--- config.mk ---
export PLATFORM = asap7
export DESIGN_NAME = microsequencer
export DESIGN_NICKNAME = d
export VERILOG_FILES = /design/src/rtl/microsequencer.sv
export SDC_FILE = /design/constraint.sdc
export NUM_CORES = 1
export LEC_CHECK = 0
export ABC_AREA = 1
export BUFFER_PORTS_ARGS = -buffer_cell BUFx2_ASAP7_75t_R
export CELL_PAD_IN_SITES_DETAIL_PLACEMENT = 0
export CELL_PAD_IN_SITES_GLOBAL_PLACEMENT = 2
export CORE_MARGIN = 2
export CORE_UTILIZATION = 30
export CORNER = WC
export CTS_CLUSTER_DIAMETER = 40
export DETAILED_ROUTE_END_ITERATION = 6
export PLACE_DENSITY = 0.91
export SLEW_MARGIN = 20
export SYNTH_ARGS = -nofsm -noshare
export SYNTH_HDL_FRONTEND = slang
export SYNTH_SLANG_ARGS = --single-unit
export TNS_END_PERCENT = 100
--- constraint.sdc ---
# times in ps, capacitances in fF
create_clock -name clk -period 420 [get_ports clk]
set_input_delay 21 -clock clk [delete_from_list [all_inputs] [get_ports clk]]
set_output_delay 21 -clock clk [all_outputs]
set_load 1 [all_outputs]
--- src/rtl/microsequencer.sv ---
// Microprogram next-state engine: picks the following microstate from the
// sequencing fields of the current control word and registers it.
module microsequencer #(
  parameter int unsigned FETCH_STATE = 1,
  parameter int unsigned UNDEF_STATE = 45,
  parameter int unsigned FAULT_STATE = 46,
  parameter int unsigned MFC_TIMEOUT = 15
) (
  input  logic        clk,
  input  logic        reset,
  input  logic [2:0]  ms_op,
  input  logic [9:0]  ms_cr,
  input  logic        ms_inv,
  input  logic [31:0] ir,
  input  logic        cond_true,
  input  logic        mfc,
  output logic [9:0]  next_state,
  output logic        waiting,
  output logic        fault,
  output logic [7:0]  wait_cnt
);

  localparam int unsigned SW  = 10;
  localparam int unsigned CW  = 8;
  localparam int unsigned IRW = 32;

  typedef enum logic [2:0] {
    OP_FETCH      = 3'd0,
    OP_INC        = 3'd1,
    OP_JUMP       = 3'd2,
    OP_DECODE     = 3'd3,
    OP_WAIT_MFC   = 3'd4,
    OP_COND_BR    = 3'd5,
    OP_COND_FETCH = 3'd6,
    OP_RSVD       = 3'd7
  } ms_op_e;

  logic [SW-1:0] r_state;
  logic [CW-1:0] r_wait_cnt;
  logic          r_fault;

  ms_op_e        w_op;
  logic [SW-1:0] w_state_inc;
  logic [SW-1:0] w_state_nxt;
  logic [SW-1:0] w_dec_state;
  logic [CW-1:0] w_cnt_inc;
  logic [CW-1:0] w_cnt_nxt;
  logic          w_fault_set;
  logic          w_take;
  logic          w_timeout;
  logic          w_unused_ir;

  // Instruction class decode into the first microstate of its handler
  function automatic logic [SW-1:0] enc(input logic [IRW-1:0] ir_v);
    logic [SW-1:0] res;
    case (ir_v[27:25])
      3'b000:  res = ir_v[4] ? SW'(11) : SW'(10);
      3'b001:  res = SW'(12);
      3'b010:  res = ir_v[20] ? SW'(20) : SW'(30);
      3'b011:  res = ir_v[4] ? SW'(UNDEF_STATE) : (ir_v[20] ? SW'(22) : SW'(32));
      3'b101:  res = SW'(42);
      default: res = SW'(UNDEF_STATE);
    endcase
    return res;
  endfunction

  assign w_op        = ms_op_e'(ms_op);
  assign w_state_inc = r_state + SW'(1);
  assign w_dec_state = enc(ir);
  assign w_take      = cond_true ^ ms_inv;
  assign w_cnt_inc   = (r_wait_cnt == {CW{1'b1}}) ? r_wait_cnt : r_wait_cnt + CW'(1);
  assign w_timeout   = (r_wait_cnt == CW'(MFC_TIMEOUT - 1));
  assign w_unused_ir = ^{ir[31:28], ir[24:21], ir[19:5], ir[3:0]};

  always_comb begin
    w_state_nxt = r_state;
    w_cnt_nxt   = '0;
    w_fault_set = 1'b0;
    case (w_op)
      OP_FETCH:      w_state_nxt = SW'(FETCH_STATE);
      OP_INC:        w_state_nxt = w_state_inc;
      OP_JUMP:       w_state_nxt = ms_cr;
      OP_DECODE:     w_state_nxt = w_dec_state;
      OP_WAIT_MFC: begin
        // A completing MFC wins over an expiring timeout
        if (mfc) begin
          w_state_nxt = w_state_inc;
        end else if (w_timeout) begin
          w_state_nxt = SW'(FAULT_STATE);
          w_fault_set = 1'b1;
        end else begin
          w_cnt_nxt = w_cnt_inc;
        end
      end
      OP_COND_BR:    w_state_nxt = w_take ? ms_cr : w_state_inc;
      OP_COND_FETCH: w_state_nxt = w_take ? SW'(FETCH_STATE) : w_state_inc;
      default:       w_state_nxt = '0;
    endcase
  end

  always_ff @(posedge clk) begin
    if (reset) begin
      r_state    <= '0;
      r_wait_cnt <= '0;
      r_fault    <= 1'b0;
    end else begin
      r_state    <= w_state_nxt;
      r_wait_cnt <= w_cnt_nxt;
      if (w_fault_set) r_fault <= 1'b1;
    end
  end

  assign next_state = r_state;
  assign wait_cnt   = r_wait_cnt;
  assign fault      = r_fault;
  assign waiting    = (w_op == OP_WAIT_MFC) & ~mfc & ~reset;

endmodule

======== Word level (Yosys, flattened, before mapping) ========
Cells that the tools add are included.
storage, ports and cells
  register bits after elaboration ......... 19
  output and inout port bits .............. 20
  input bits .............................. 50
  ROM bits ................................ 0
  logic and storage cells ................. 40
  memory bits (writable) .................. 0
  memories kept ........................... 0
  bits in latches ......................... 0
operators by class
  muxes and demuxes ....................... 13
  div/mod/pow operators ................... 0
  equal/unequal tests ..................... 13
  multiply operators ...................... 0
  magnitude comparators ................... 0
  bitwise logic cells ..................... 6
  $add $sub $neg .......................... 2
  shift-type cells ........................ 0
  reduce and logical (&&, ||, !) cells .... 3
operator list
  operator                                       count
  one-hot mux 10 bit (7 select lines)            1
  2-to-1 mux 10 bit                              4
  one-hot mux 6 bit (5 select lines)             1
  == test 3 x 2 -> 1 bit, second input constant  4
  == test 3 bit, second input constant           4
  2-to-1 mux 6 bit                               2
  adder 10 x 1 -> 10 bit, second input constant  1
  adder 8 x 1 -> 8 bit, second input constant    1
  == test 8 x 4 -> 1 bit, second input constant  1
  == test 8 bit, second input constant           1
  == test 3 x 1 -> 1 bit, second input constant  2
  logical NOT 3 bit                              2
  2-to-1 mux 1 bit                               4
  2-to-1 mux 4 bit                               1
  OR reduction 4 bit                             1
  inequality test 3 bit, second input constant   1
  inverter 1 bit                                 3
  bitwise AND 1 bit                              2
  bitwise XOR 1 bit                              1

======== Longest topological paths before layout ========
Gate-level depths: netlist of run 1.
  word-level depth ........................ 4
  mapped depth ............................ 8
  gate-level depth less buffers ........... 8

======== Least setup slack after synthesis of run 1 ========
Ideal clock, no wire load.
  kind .................................... reg-to-reg
  start point ............................. reg r_state[0] (netlist: next_state[0])
  end point ............................... reg r_state[8] (netlist: next_state[8])
  path buffers ............................ 0
  stages on the path, launching flop included .. 9
  arrival time ............................ 330.3 ps
  clock period less this slack ............ 360.3 ps
  setup slack ............................. 59.7 ps
  cells stage by stage .................... DFFHQNx1 NOR2x1 NAND2x1 NOR2x1 NAND2x2 NOR2x1 NOR2x1 NAND2x1 AOI21x1
on the way
  longest elaborated chain between the ends .. 3
  elaborated cells between the ends (all ways) .. 5
  those cells by class .................... 1 x add/sub; 4 x mux
RTL lines
  item                                   line        source
  start: declaration                     38          logic [SW-1:0] r_state;
  start signal: assignment               107         r_state <= w_state_nxt;
  adder 10 x 1 -> 10 bit *               68          assign w_state_inc = r_state + SW'(1);
  2-to-1 mux 10 bit (on tied branches)   96, 86, 95
  one-hot mux 10 bit (7 select lines) *  79          case (w_op)
Mark *: on every way between the ends. The rest lies on a longest branch, timed or not.
A chain may end at the register's enable or synchronous reset.

======== Worst setup path in the final report of run 1 ========
  start point ............................. reg r_wait_cnt[0] (netlist: wait_cnt[0])
  end point ............................... reg r_wait_cnt[4] (netlist: wait_cnt[4])
on the way
  longest elaborated chain between the ends .. 2
  elaborated cells between the ends (all ways) .. 4
  those cells by class .................... 1 x add/sub; 2 x eq/ne; 1 x reduce/logical
RTL lines
  item                                                          line  source
  start: declaration                                            39    logic [CW-1:0] r_wait_cnt;
  start signal: assignment                                      108   r_wait_cnt <= w_cnt_nxt;
  branches (longest 2 deep; another with adder 8 x 1 -> 8 bit)  n/a
Several ways; the timed one is not identified.

==> flow_metrics.env, run 1 <==
export IMPL_status="completed"
export IMPL_wl_m4_um=37
export IMPL_synth_top_cell_area_share_pct=23.9
export IMPL_wl_per_cell_um=1.48
export IMPL_path_clk_slew_ps=55
export IMPL_synth_xor_xnor_area_share_pct=7.62
export IMPL_wl_m2_um=197
export IMPL_synth_fp_nets=248
export IMPL_final_area_um2=28.8
export IMPL_drtAntennaViolNets=0
export IMPL_crit_arrival_ps=441
export IMPL_max_cap_violations=0
export IMPL_setup_slack_ps=33.1
export IMPL_netlist_area_um2=23.2
export IMPL_die_area_um2=163
export IMPL_cp_max_fo=16
export IMPL_ys_ff_latch=19
export IMPL_drive_gt1_share_pct=35.7
export IMPL_cts_tree="done"
export IMPL_ir_drop_uv=702
export IMPL_grt_first_pass_wirelength_um=774
export IMPL_synth_main_ff_cell="DFFHQNx1"
export IMPL_synth_simple_area_share_pct=31.5
export IMPL_worstSetupPathType="flip-flop to flip-flop"
export IMPL_nets=303
export IMPL_end_kind="flip-flop"
export IMPL_total_power_mw=0.100
export IMPL_synth_adder_area_share_pct=0
export IMPL_placed_area_um2=27.7
export IMPL_vias=1713
export IMPL_clk_latency_ps=70
export IMPL_cp_required_ps=474
export IMPL_synth_cells=198
export IMPL_io_pins=70
export IMPL_synth_seq_area_share_pct=23.9
export IMPL_die_h_um=12.8
export IMPL_p_per_area_nw_per_um2=3470
export IMPL_dp_cells=300
export IMPL_slew_viol_final=0
export IMPL_ys_async_sr_fraction_pct=0
export IMPL_cp_start_kind="flip-flop"
export IMPL_whs_ps=2.00
export IMPL_track_usage_pct=3.55
export IMPL_firstDrtPassIters=2
export IMPL_globalRouteOverflowTotal=0
export IMPL_place_ws_ps=33.9
export IMPL_ys_types=27
export IMPL_hold_violations=0
export IMPL_synth_most_common_cell="INVx1"
export IMPL_worst_slew_pin_transition_ps=116
export IMPL_synth_largest_area_cell="DFFHQNx1"
export IMPL_synth_common_cells="31 x INVx1, 28 x AOI21x1, 19 x DFFHQNx1, 19 x NAND2x1, 18 x NOR2x1"
export IMPL_hpwlAfterDp_um=403
export IMPL_grt_pass1_vias=1625
export IMPL_post_route_period_util_pct=92.1
export IMPL_cts_root_buf="BUFx2"
export IMPL_numCtsBuffers=3
export IMPL_synth_compound_area_share_pct=27.7
export IMPL_core_um2=72.8
export IMPL_synth_area_top_cells="DFFHQNx1 24%, AOI21x1 14%, NAND2x1 7.2%"
export IMPL_clock_skew_ps=6.64
export IMPL_area_growth_pct=24.6
export IMPL_drtIter0Drc=14
export IMPL_synth_comb_area_leader="simple AND/OR/NAND/NOR gates"
export IMPL_timing_slew_headroom_pct=63.7
export IMPL_min_period_ps=387
export IMPL_stdcell_count=314
export IMPL_die_w_um=12.8
export IMPL_maxClockFrequency_mhz=2580
export IMPL_via_per_inst=5.46
export IMPL_routed_wl_um=466
export IMPL_grt_max_degree=17
export IMPL_numClockSinks=19
export IMPL_hp_class="primary input to flip-flop"
export IMPL_yosysWarnings=1
export IMPL_finish_utilization_pct=39.6
export IMPL_syn_avg_cell_area_um2=0.117
export IMPL_rows=31
export IMPL_routed_top_layer="M5"
export IMPL_m3_length_um=208
export IMPL_tns_ps=0
export IMPL_p_leak_nw=339
export IMPL_start_util_pct=31.8
export IMPL_antenna_cells=0
export IMPL_cts_buffer_depth=2
export IMPL_gp_congestion=0.521
export IMPL_drc=0
export IMPL_portBuffers=42
export IMPL_setup_viol=0
export IMPL_h_tree_depth=1
export IMPL_grt_setup_unrepaired="false"
[worst paths after layout]
path / startpoint / to / slack [ps] / depth (start not counted)
max reg2reg: wait_cnt[0] / wait_cnt[4] / 33 / 7
min: ms_cr[2] / next_state[2] / 2 / 4
max: wait_cnt[0] / wait_cnt[4] / 33 / 7
min reg2reg: fault / fault / 100 / 2
[cells by family (layout without fill, tap and decap cells)]
group / Yosys count / after routing
and+or+nand+nor: 70 / 70
buffers and inverters: 39 / 93
xor gates and xnor gates: 11 / 11
DFF: 19 / 19
AOI/OAI and AO/OA: 59 / 59
[flip-flops by register name (all words and copies together) (netlist names)]
signal,cells
next_state,10
wait_cnt,8
fault,1
[report_power, final]
group          switching (mW)  total [mW]  internal [mW]
clock                  0.0138      0.0273         0.0136
combinational          0.0146      0.0272         0.0123
sequential            0.00161      0.0456         0.0439
total                  0.0300       0.100         0.0697
[cell usage in the layout, fill, tap and decap left out]
cell / n
INVx3: 1
NOR2x2: 2
AOI22x1: 2
INVx2: 1
AO22x1: 1
INVx1: 31
BUFx2: 57
AO21x1: 17
NAND2x2: 3
OR2x2: 2
NOR2x1: 18
AOI21x1: 28
BUFx10: 1
INVx4: 2
NAND2x1: 19
DFFHQNx1: 19
OA21x2: 3
XOR2x2: 10
OR3x1: 3
OR4x1: 1
NAND3x1: 6
XNOR2x2: 1
NAND3x2: 1
NOR3x1: 3
AND2x2: 6
AND3x1: 6
OAI21x1: 8
[layer usage]
layer / up-vias / GRT usage [%]
M2: 880 / 7.77
M5: 0 / 1.48
M3: 65 / 6.74
M1: 744 / -
M4: 24 / 1.33
M6: 0 / 0
M7: - / 0
[what timing repair did]
item	4_1_cts	5_1_grt
hold endpoints to repair	8	0
resized for setup	0	0
setup buffers	0	0
hold buffers	10	0
[cell type report]
cell class	instances	area, µm²
clock buffer	4	0.423
fill	402	43.9
inverter	35	1.66
multi-input combinational	140	15.5
sequential	19	5.54
tap	62	1.81
timing repair buffer	54	3.94
[critical path: stages (launching register included)]
cell and delay (ps):
DFFHQNx1 108, INVx2 29, NOR2x1 21, NAND2x1 23
NOR2x1 33, NOR2x2 67, NAND2x2 56, AOI21x1 29
Note: power is estimated with default switching activity, not from simulation.
==> inputs of run 2 (changes only) <==
Settings changed: CORE_ASPECT_RATIO set to 1.1, CTS_BUF_LIST set to BUFx16f_ASAP7_75t_R.
==> run 2 against run 1 <==
Via count down 3.2%; power up 28%; routed wire length down 1.1%; cell count down 1.9%; sequential share of layout area about the same; flip-flop and latch count unchanged; count of clock-buffer cells in the layout down 1; critical endpoint is now next_state[5]; largest cell class unchanged; highest routed layer unchanged.
==> flow_metrics.env, run 2 (synthesis gave the netlist of run 1 again) <==
export IMPL_area_growth_pct=24.8
export IMPL_numClockSinks=19
export IMPL_maxClockFrequency_mhz=2690
export IMPL_firstDrtPassIters=3
export IMPL_drtAntennaViolNets=0
export IMPL_p_leak_nw=348
export IMPL_ir_drop_uv=1030
export IMPL_tns_ps=0
export IMPL_end_kind="flip-flop"
export IMPL_worstRegToRegCells=8
export IMPL_cts_setup_buffers=0
export IMPL_grt_max_degree=12
export IMPL_placed_area_um2=27.9
export IMPL_seqPwrFrac_pct=36.2
export IMPL_grt_first_pass_wirelength_um=769
export IMPL_pwr_share_comb_pct=20.3
export IMPL_setup_viol=0
export IMPL_timing_slew_headroom_pct=64.9
export IMPL_cts_root_buf="BUFx16f"
export IMPL_cts_resized=0
export IMPL_cp_required_ps=450
export IMPL_hold_violations=0
export IMPL_path_clk_slew_ps=15
export IMPL_gp_congestion=0.514
export IMPL_power_switching_mw=0.0327
export IMPL_clk_latency_ps=50
export IMPL_fill_cells=405
export IMPL_die_area_um2=164
export IMPL_cp_max_fo=9
export IMPL_numCtsBuffers=3
export IMPL_via_per_inst=5.39
export IMPL_cts_tree="done"
export IMPL_grt_pass1_vias=1687
export IMPL_portBuffers=42
export IMPL_crit_start="wait_cnt[0]"
export IMPL_crit_arrival_ps=402
export IMPL_hpwlAfterDp_um=407
export IMPL_switching_share_pct=25.5
export IMPL_vias=1659
export IMPL_status="completed"
export IMPL_hp_class="primary input to flip-flop"
export IMPL_track_usage_pct=3.58
export IMPL_io_pins=70
export IMPL_worstSetupPathType="flip-flop to flip-flop"
export IMPL_cts_buffer_depth=2
export IMPL_largest_register_ffs=10
export IMPL_finish_utilization_pct=39.0
export IMPL_rows=33
export IMPL_slew_viol_final=0
export IMPL_drtIter0Drc=24
export IMPL_internal_power_mw=0.0953
export IMPL_final_common_cell="BUFx2"
export IMPL_clock_skew_ps=2.04
export IMPL_regToRegSetupSlack_ps=48
export IMPL_ctsHoldBuffers=0
export IMPL_antenna_cells=0
export IMPL_r2r_start="wait_cnt[0]"
export IMPL_p_per_area_nw_per_um2=4440
export IMPL_crit_path_end="next_state[5]"
export IMPL_final_area_um2=28.9
export IMPL_drc=0
export IMPL_grt_setup_unrepaired="false"
export IMPL_die_w_um=12.4
export IMPL_final_cell_mix="43 x BUFx2, 31 x INVx1, 28 x AOI21x1"
export IMPL_min_period_ps=372
export IMPL_nets=293
export IMPL_max_cap_violations=0
export IMPL_wl_per_cell_um=1.50
export IMPL_globalRouteOverflowTotal=0
export IMPL_post_route_period_util_pct=88.6
export IMPL_h_tree_depth=1
export IMPL_r2r_end="next_state[5]"
export IMPL_cp_start_kind="flip-flop"
export IMPL_routed_wl_um=461
export IMPL_worst_slew_pin_transition_ps=112
export IMPL_die_h_um=13.2
export IMPL_start_util_pct=31.2
export IMPL_pwr_share_clk_pct=43.5
export IMPL_core_um2=74.1
export IMPL_drive_gt1_share_pct=33.1
==> run 2: changes by cell type in the layout (fill, tap and decap cells not counted) <==
cell,previous run,this run
BUFx16f,0,3
INVx2,1,2
BUFx10,1,0
BUFx2,57,43
BUFx6f,0,1
==> run 2: critical path: stages (launching register included) <==
cell and delay [ps]:
DFFHQNx1 94, INVx2 26, NOR2x1 20, NAND2x1 18, NOR2x1 36, NOR2x2 53, BUFx6f 46, AO21x1 37
AOI21x1 19
==> run 2: worst min-delay path by stage <==
stage / from / endpoint / cells after the start
final: ms_cr[1] / next_state[1] / 3
after detailed placement: ms_cr[1] / next_state[1] / 3
after CTS: ms_cr[1] / next_state[1] / 3
after global routing: ms_cr[2] / next_state[2] / 3
after floorplan: ms_cr[3] / next_state[3] / 2
after global placement: ms_cr[2] / next_state[2] / 3
==> run 2: cell type report <==
class / count / area, µm² / area share, %
clock buffer: 3 / 0.962 / 3.33
timing repair buffer: 44 / 3.28 / 11.4
multi-input combinational: 140 / 15.5 / 53.5
tap: 66 / 1.92 / 6.66
sequential: 19 / 5.54 / 19.2
inverter: 35 / 1.66 / 5.75
clock inverter: 1 / 0.0583 / 0.202
==> run 2: through the flow <==
step                      std cells  power [mW]  hold WS, ps  setup WS (ps)
after floorplan                 198      0.0663         32.5           59.7
after global placement          304      0.0738         62.4           43.7
after detailed placement        304      0.0739         62.0           42.2
after CTS                       308       0.129         6.04           46.6
after global routing            308       0.133         7.30           28.3
final                           308       0.128         5.93           48.0
==> run 2: power groups by stage <==
stage / sequential (mW) / combinational [mW] / clock (mW)
6_report: 0.0464 / 0.0260 / 0.0559
5_1_grt: 0.0465 / 0.0277 / 0.0586
4_1_cts: 0.0464 / 0.0265 / 0.0566
3_5_place_dp: 0.0474 / 0.0265 / 0
3_3_place_gp: 0.0474 / 0.0263 / 0
2_1_floorplan: 0.0474 / 0.0188 / 0
==> run 2: metal layers <==
metal | vias up | global-route usage [%] | routed length (µm) | part of all wire [%]
M1 | 724 | - | - | -
M2 | 843 | 7.28 | 183 | 40
M3 | 70 | 6.99 | 209 | 45
M4 | 22 | 2.17 | 51 | 11
M5 | 0 | 1.07 | 16 | 3.5
M6 | 0 | 0 | 0 | 0
M7 | - | 0 | 0 | 0
